**config.mk**
```make
export PLATFORM = asap7
export DESIGN_NAME = aes_round_sequencer
export DESIGN_NICKNAME = d
export VERILOG_FILES = /design/src/rtl/aes_pkg.sv /design/src/rtl/aes_mix_column.sv /design/src/rtl/aes_round_sequencer.sv
export SDC_FILE = /design/constraint.sdc
export NUM_CORES = 2
export LEC_CHECK = 0
export ABC_AREA = 0
export BUFFER_PORTS_ARGS = -buffer_cell BUFx4_ASAP7_75t_R
export CORE_ASPECT_RATIO = 1.5
export CORE_MARGIN = 1
export CORE_UTILIZATION = 55
export CORNER = BC
export DETAILED_ROUTE_END_ITERATION = 10
export MAX_ROUTING_LAYER = M5
export PLACE_DENSITY = 0.8
export SLEW_MARGIN = 20
export SYNTH_ARGS = -nofsm -noshare
export SYNTH_HDL_FRONTEND = slang
export SYNTH_SLANG_ARGS = --single-unit
```
**constraint.sdc**
```tcl
# times in ps, capacitances in fF
create_clock -name clk -period 510 [get_ports clk]
set_clock_uncertainty 20 [all_clocks]
set_input_delay 0 -clock clk [delete_from_list [all_inputs] [get_ports clk]]
set_output_delay 0 -clock clk [all_outputs]
set_load 1 [all_outputs]
```
**src/rtl/aes_pkg.sv**
```systemverilog
// Shared AES-128 definitions: FSM encoding, state byte indexing and GF(2^8) helpers.
package aes_pkg;

  localparam int AES_NR = 10;

  typedef enum logic [2:0] {
    ST_IDLE  = 3'd0,
    ST_ARK   = 3'd1,
    ST_SUB   = 3'd2,
    ST_SHIFT = 3'd3,
    ST_MIX   = 3'd4,
    ST_DONE  = 3'd5
  } aes_state_e;

  // Element 0 multiplies the row's own byte; higher elements walk down the column.
  localparam logic [0:3][7:0] MIX_FWD = {8'h02, 8'h03, 8'h01, 8'h01};
  localparam logic [0:3][7:0] MIX_INV = {8'h0e, 8'h0b, 8'h0d, 8'h09};

  function automatic int row_of(input int i);
    return i % 4;
  endfunction

  function automatic int col_of(input int i);
    return i / 4;
  endfunction

  // Column wraps modulo 4, so negative offsets are legal.
  function automatic int byte_idx(input int r, input int c);
    return (r & 3) + 4 * (c & 3);
  endfunction

  // Source byte for destination byte i of ShiftRows (left rotate) or its inverse.
  function automatic int shift_src(input int i, input logic inv);
    return byte_idx(row_of(i), inv ? col_of(i) - row_of(i) : col_of(i) + row_of(i));
  endfunction

  function automatic logic [7:0] xtime(input logic [7:0] b);
    return {b[6:0], 1'b0} ^ (b[7] ? 8'h1b : 8'h00);
  endfunction

  function automatic logic [7:0] gmul(input logic [7:0] a, input logic [7:0] b);
    logic [7:0] p;
    logic [7:0] x;
    p = 8'h00;
    x = a;
    for (int k = 0; k < 8; k++) begin
      if (b[k]) p = p ^ x;
      x = xtime(x);
    end
    return p;
  endfunction

  function automatic logic [7:0] mix_coef(input logic inv, input int k);
    return inv ? MIX_INV[k & 3] : MIX_FWD[k & 3];
  endfunction

endpackage

```
**src/rtl/aes_mix_column.sv**
```systemverilog
// One MixColumns / InvMixColumns column; row 0 byte sits in the top 8 bits.
module aes_mix_column
  import aes_pkg::*;
(
  input  logic [31:0] col_i,
  input  logic        inv_i,
  output logic [31:0] col_o
);

  logic [3:0][7:0] a;
  logic [3:0][7:0] m;

  always_comb begin
    for (int j = 0; j < 4; j++) a[j] = col_i[31-8*j -: 8];
  end

  always_comb begin
    m = '0;
    for (int r = 0; r < 4; r++)
      for (int j = 0; j < 4; j++)
        m[r] = m[r] ^ gmul(mix_coef(inv_i, j - r), a[j]);
  end

  always_comb begin
    for (int r = 0; r < 4; r++) col_o[31-8*r -: 8] = m[r];
  end

endmodule

```
**src/rtl/aes_round_sequencer.sv**
```systemverilog
// AES-128 encrypt/decrypt sequencer over a 128-bit state register, sharing one
// external byte-wide S-box and reading round keys from an external key store.
module aes_round_sequencer
  import aes_pkg::*;
#(
  parameter int NR       = AES_NR,
  parameter int SBOX_LAT = 1
) (
  input  logic         clk,
  input  logic         reset,
  input  logic         start,
  input  logic         decrypt,
  input  logic [127:0] data_in,
  output logic [127:0] data_out,
  output logic         busy,
  output logic         done,
  output logic [3:0]   round_idx,
  input  logic [127:0] round_key,
  output logic         sbox_inv,
  output logic [7:0]   sbox_in,
  input  logic [7:0]   sbox_out
);

  localparam logic [3:0] NR_L     = 4'(NR);
  localparam logic [4:0] LAT5     = 5'(SBOX_LAT);
  localparam logic [4:0] SUB_LAST = 5'(16 + SBOX_LAT - 1);

  aes_state_e   state_q, state_d;
  logic [127:0] st_q, st_d;
  logic [127:0] dout_q, dout_d;
  logic [3:0]   rnd_q, rnd_d;
  logic [4:0]   bc_q, bc_d;
  logic         dec_q, dec_d;

  logic [127:0] shifted;
  logic [127:0] mixed;
  logic [3:0]   wr_idx;
  logic         last_ark;

  always_comb begin
    shifted = '0;
    for (int i = 0; i < 16; i++)
      shifted[8*(15-i) +: 8] = st_q[8*(15-shift_src(i, dec_q)) +: 8];
  end

  for (genvar c = 0; c < 4; c++) begin : g_mix
    aes_mix_column u_mix (
      .col_i (st_q[127-32*c -: 32]),
      .inv_i (dec_q),
      .col_o (mixed[127-32*c -: 32])
    );
  end

  // S-box results trail the issued byte by SBOX_LAT cycles.
  assign wr_idx   = 4'(bc_q - LAT5);
  assign last_ark = dec_q ? (rnd_q == 4'd0) : (rnd_q == NR_L);

  always_comb begin
    state_d = state_q;
    st_d    = st_q;
    dout_d  = dout_q;
    rnd_d   = rnd_q;
    bc_d    = bc_q;
    dec_d   = dec_q;
    unique case (state_q)
      ST_IDLE, ST_DONE: begin
        state_d = ST_IDLE;
        if (start) begin
          state_d = ST_ARK;
          st_d    = data_in;
          dec_d   = decrypt;
          rnd_d   = decrypt ? NR_L : 4'd0;
          bc_d    = '0;
        end
      end
      ST_ARK: begin
        st_d = st_q ^ round_key;
        bc_d = '0;
        if (last_ark) begin
          state_d = ST_DONE;
          dout_d  = st_q ^ round_key;
        end else if (!dec_q) begin
          rnd_d   = rnd_q + 4'd1;
          state_d = ST_SUB;
        end else begin
          rnd_d   = rnd_q - 4'd1;
          state_d = (rnd_q == NR_L) ? ST_SHIFT : ST_MIX;
        end
      end
      ST_SUB: begin
        if (bc_q >= LAT5) st_d[8*(15-int'(wr_idx)) +: 8] = sbox_out;
        if (bc_q == SUB_LAST) begin
          bc_d    = '0;
          state_d = dec_q ? ST_ARK : ST_SHIFT;
        end else begin
          bc_d = bc_q + 5'd1;
        end
      end
      ST_SHIFT: begin
        st_d    = shifted;
        bc_d    = '0;
        if (dec_q)              state_d = ST_SUB;
        else if (rnd_q == NR_L) state_d = ST_ARK;
        else                    state_d = ST_MIX;
      end
      ST_MIX: begin
        st_d    = mixed;
        state_d = dec_q ? ST_SHIFT : ST_ARK;
      end
      default: state_d = ST_IDLE;
    endcase
  end

  always_ff @(posedge clk or posedge reset) begin
    if (reset) begin
      state_q <= ST_IDLE;
      st_q    <= '0;
      dout_q  <= '0;
      rnd_q   <= '0;
      bc_q    <= '0;
      dec_q   <= 1'b0;
    end else begin
      state_q <= state_d;
      st_q    <= st_d;
      dout_q  <= dout_d;
      rnd_q   <= rnd_d;
      bc_q    <= bc_d;
      dec_q   <= dec_d;
    end
  end

  assign busy      = (state_q == ST_ARK) || (state_q == ST_SUB) ||
                     (state_q == ST_SHIFT) || (state_q == ST_MIX);
  assign done      = (state_q == ST_DONE);
  assign data_out  = dout_q;
  assign round_idx = rnd_q;
  assign sbox_inv  = dec_q;
  assign sbox_in   = (state_q == ST_SUB && !bc_q[4]) ? st_q[8*(15-int'(bc_q[3:0])) +: 8] : 8'h00;

endmodule
```
After elaboration in Yosys (flattened, before gate mapping)
Cells that the tools add are included.

Add/subtract/negate cells: 31. Magnitude comparators: 1. Equality and inequality tests: 11. Shift-type cells: 15. Multiplexer cells: 576. Bitwise gates (word level): 526. Reduce and logical (&&, ||, !) cells: 19.

Operator list (count): XOR 8 bit (518); two-way mux 8 bit (512); variable part select 128 x 9 -> 8 bit (10); one-hot mux 128 bit (5 select lines) (1); variable part select 128 x 8 -> 8 bit (3); two-way mux 128 bit (2); two-way mux 5 bit (30); bitwise mux 128 bit (1); variable shift 8 x 33 -> 128 bit (first input constant) (1); variable part select 8 x 33 -> 128 bit (1); XOR 128 bit (1); subtractor 4 x 5 -> 6 bit (first input constant) (10); XOR 8 x 5 -> 8 bit (6); two-way mux 4 bit (9); negator 8 -> 33 bit (1); adder 1 x 4 -> 5 bit (first input constant) (4); adder 2 x 4 -> 5 bit (first input constant) (4); two-way mux 2 bit (10); two-way mux 3 bit (6); one-hot mux 3 bit (5 select lines) (1); one-hot mux 5 bit (3 select lines) (1); subtractor 4 x 4 -> 5 bit (first input constant) (3); adder 2 x 4 -> 5 bit (both inputs constant) (2); != test 2 bit (second input constant) (4); 28 further kinds (38).

Register bits after elaboration: 269. Bits of input ports: 268.

Logic depth before layout (Yosys ltp)
Word-level depth: 20. Mapped depth: 11. Depth with buffers taken out: 9.

Hierarchy
From an unflattened synthesis, not the netlist that was laid out.

Cell total of the unflattened synthesis: 3522. Area total of the unflattened synthesis: 493.431 um2.

By module, submodules not included: aes_round_sequencer (times used 1, cells an instance 2141, area an instance 295.478 um2); aes_mix_column at g_mix[1].u_mix ... (times used 3, cells an instance 344, area an instance 49.601 um2); aes_mix_column at g_mix[0].u_mix (times used 1, cells an instance 349, area an instance 49.149 um2).

Least setup slack after synthesis
Ideal clock, no wire load.

Kind: register -> register. Start point: reg dec_q (netlist: sbox_inv). End point: reg st_q[16]. Library setup time: 14.7 ps. Data arrival time: 239.7 ps. Required time: 475.3 ps. Setup slack: 235.7 ps. Stages on the path, launching flop included: 11. Period minus slack after synthesis: 274.3 ps. Cell sequence: DFFASRHQNx1 > INVx2 > BUFx4f > BUFx4f > BUFx3 > NAND2x1 > XOR2x2 > XNOR2x2 > XNOR2x2 > AO21x1 > OA21x2.

Word-level cells in the longest chain between the ends: 17. Elaborated cells on any way between the ends: 64. Those cells by class: add/sub (2); shift (1); mux (24); bitwise (37).

RTL lines: start, declared (line aes_round_sequencer.sv:33) `logic dec_q, dec_d;`; start signal, assigned (line aes_round_sequencer.sv:121) `dec_q <= 1'b0;`; start signal, assigned (line aes_round_sequencer.sv:128) `dec_q <= dec_d;`; parallel branches: the longest is 16 deep, another holds subtractor 4 x 5 -> 6 bit; one-hot mux 128 bit (5 select lines) (*) (line aes_round_sequencer.sv:65) `unique case (state_q)`; end signal, assigned (line aes_round_sequencer.sv:124) `st_q <= st_d;`; end, declared (line aes_round_sequencer.sv:29) `logic [127:0] st_q, st_d;`.

Mark *: on every way between the ends. A chain may end at the register's enable or synchronous reset.

Final worst setup path
Start point: reg state_q[0]. End point: reg st_q[32].

Word-level cells in the longest chain between the ends: 4. Elaborated cells on any way between the ends: 12. Those cells by class: eq/ne (7); mux (1); reduce/logical (4).

RTL lines: start, declared (line aes_round_sequencer.sv:28) `aes_state_e state_q, state_d;`; start signal, assigned (line aes_round_sequencer.sv:123) `state_q <= state_d;`; == test 3 bit / zero test 3 bit (equally long branches) (line aes_round_sequencer.sv:65); OR reduction 2 bit (line aes_round_sequencer.sv:65); nonzero test 5 bit (no line) / != test 2 bit (equally long branches); AND reduction 3 bit (no line).

Parallel ways exist; a longest one is shown, timed or not.

==> impl_metrics.toml <==
[detailed_routing]
via_count = 46200
wire_per_inst_um = 3.38
highest_layer = "M5"
antenna_left = 0
wl_um = 19000
dr.pass1.iters = 6
post_drt_via_cell_ratio = 8.23
drc = 0
drt_iter0_markers = 1424
m2_length_um = 5130
route.m4.wl_um = 3160
wl_m3_um = 9650

[sta]
setup_viol = 0
worstMarginPinSlew_ps = 234
drv_slew = 0
rsz0062_at_grt = "false"
max_freq_ghz = 2.33
hold_violations = 0
relSlewSlack_pct = 26.8
period_share_pct = 84.0
tns_ps = 0
min_period_ps = 428

[synth]
synth-seq-cells = 269
synth_warnings = 1
synth_cells = 3858
synth_area_per_cell_um2 = 0.134
synth_area_um2 = 516
yosysMostFrequentCell = "XNOR2x2"
synth_top_area_share_pct = 27.4
ys_seq_area_share_pct = 19.7
synth_top_area_cell = "XNOR2x2"
synth-main-ff-cell = "DFFASRHQNx1"
synth.top_cells.by_count = "XNOR2x2, AO21x1, DFFASRHQNx1"
yosysUniqueCellTypes = 42
synth_area_leaders = "XNOR2x2, DFFASRHQNx1, AO21x1"
async_flop_share_pct = 100

[finish]
final_net_count = 5592
syn_to_final_growth_pct = 23.6
drive_gt1_share_pct = 62.8
fill_cells = 4076
n_antenna_cell = 0

[clocking]
post-cts-setup-buffers = 0
clock_sinks = 269
cts_tree = "built"
cts_buffers = 17
hold_buffers = 905
clkTransAtPathRegs_ps = 15
h-tree-depth = 1
clock_latency_ps = 73
ctsLongestPathBuffers = 3
cts-root-buf = "BUFx8"

[place]
gp_congestion = 0.786
hpwlAfterDp_um = 13000
port_buffers = 410

[die]
die_h_um = 39.5
io-pin-count = 411
rows = 138
initial_core_util_pct = 55.6
dieWidth_um = 27.0
dieArea_um2 = 1070
coreArea_um2 = 930

[worst_setup_path]
critPathRequiredTime_ps = 553
path_class = "flop to flop"
cp.arrival_ps = 471
cp_max_fo = 66
crit_path_end_kind = "flop"
startpoint_type = "flop"

[grt]
grt_pass1_wl_um = 25800
grt_overflow = 0
grt_max_degree = 83
grt_pass1_vias = 38700
track_usage_pct = 26.1

[flow_run]
maxCapViolCount = 0

[run_status]
outcome = "completed"

[hold_path]
hp-class = "primary input to flop"
[cell usage in the layout, fill, tap and decap left out, drive strengths merged]
| cell | netlist | final |
|---|---|---|
| AO32 | 19 | 19 |
| CKINVDC | 0 | 2 |
| NOR2 | 185 | 185 |
| AO21 | 404 | 404 |
| AO221 | 56 | 56 |
| OR4 | 12 | 12 |
| DFFASRHQN | 269 | 269 |
| FA | 1 | 1 |
| AND4 | 2 | 2 |
| BUF | 372 | 1572 |
| OAI21 | 9 | 9 |
| AOI22 | 3 | 3 |
| AND2 | 234 | 234 |
| MAJ | 1 | 1 |
| OA211 | 123 | 123 |
| AO222 | 99 | 99 |
| AOI21 | 15 | 15 |
| XOR2 | 188 | 188 |
| TIEHI | 1 | 269 |
| AOI221 | 1 | 1 |
| AND5 | 1 | 1 |
| OA21 | 226 | 226 |
| XNOR2 | 1019 | 1019 |
| AO22 | 14 | 14 |
| NOR3 | 1 | 1 |
| OR3 | 67 | 67 |
| OAI22 | 1 | 1 |
| INV | 243 | 246 |
| AOI211 | 1 | 1 |
| NAND2 | 231 | 231 |
| AND3 | 46 | 46 |
| OR2 | 14 | 14 |
[worst max-delay path, cell delays in order (launching register included)]
cell	delay [ps]
DFFASRHQNx1	54
BUFx3	61
XNOR2x1	28
AND3x1	20
BUFx2	16
INVx2	9
AO32x2	39
BUFx3	35
OR3x1	41
BUFx2	14
AO21x1	15
OA21x2	14
[final timing paths]
kind | startpoint | end | slack [ps] | cells after the start
worst max-delay path | state_q[0] | st_q[32] | 82 | 11
worst min register to register | data_out[1] | data_out[1] | 28 | 2
worst max register to register | state_q[0] | st_q[32] | 82 | 11
worst min-delay path | sbox_out[3] | st_q[59] | 0.9 | 6
max in group asynchronous | reset | st_q[93] | 373 | 9
min in group asynchronous | reset | data_out[33] | 11 | 9
[cell families after synthesis]
family / after synthesis / share of synthesized area (%)
other cells: 1 / 0.00847
buf+inv: 615 / 8.20
xor+xnor: 1207 / 37.9
flops: 269 / 19.7
compound gates: 971 / 20.5
fa+ha+maj: 2 / 0.0649
simple gates: 793 / 13.5
[final cells by class]
type	count	area [um2]	share of cell area, %
Clock buffer	22	5.74	0.900
Clock inverter	5	0.904	0.142
Inverter	243	10.7	1.68
Multi-Input combinational cell	2973	372	58.3
Sequential cell	269	102	16.0
Tap cell	276	8.05	1.26
Tie cell	269	11.8	1.84
Timing Repair Buffer	1550	127	19.9
[per-stage QoR]
| step | area, um2 | setup slack, ps | util, % | instances | hold WS, ps |
|---|---|---|---|---|---|
| finish | 638 | 81.6 | 68.6 | 5607 | 0.858 |
| detailed placement | 552 | 129 | 59.4 | 4490 | 3.31 |
| CTS | 625 | 103 | 67.2 | 5422 | -38.4 |
| global placement | 552 | 133 | 59.4 | 4490 | 2.77 |
| floorplan | 528 | 236 | - | 4126 | -17.8 |
| global route | 638 | 82.7 | 68.6 | 5607 | -0.684 |
[routing by layer]
metal / vias up / GRT usage, %
M6: 0 / -
M3: 5478 / 44.0
M7: - / -
M5: 0 / 5.82
M2: 24800 / 41.6
M4: 750 / 5.95
M1: 15100 / -
[sequential cells by signal, indices dropped and copies added (netlist names)]
name,count
data_out,128
sbox_inv,1
round_idx,4
state_q,3
st_q,128
bc_q,5
Power is left out: the tool's default activity adds up to more than one toggle a clock period on the data nets, which glitch-free logic cannot reach.
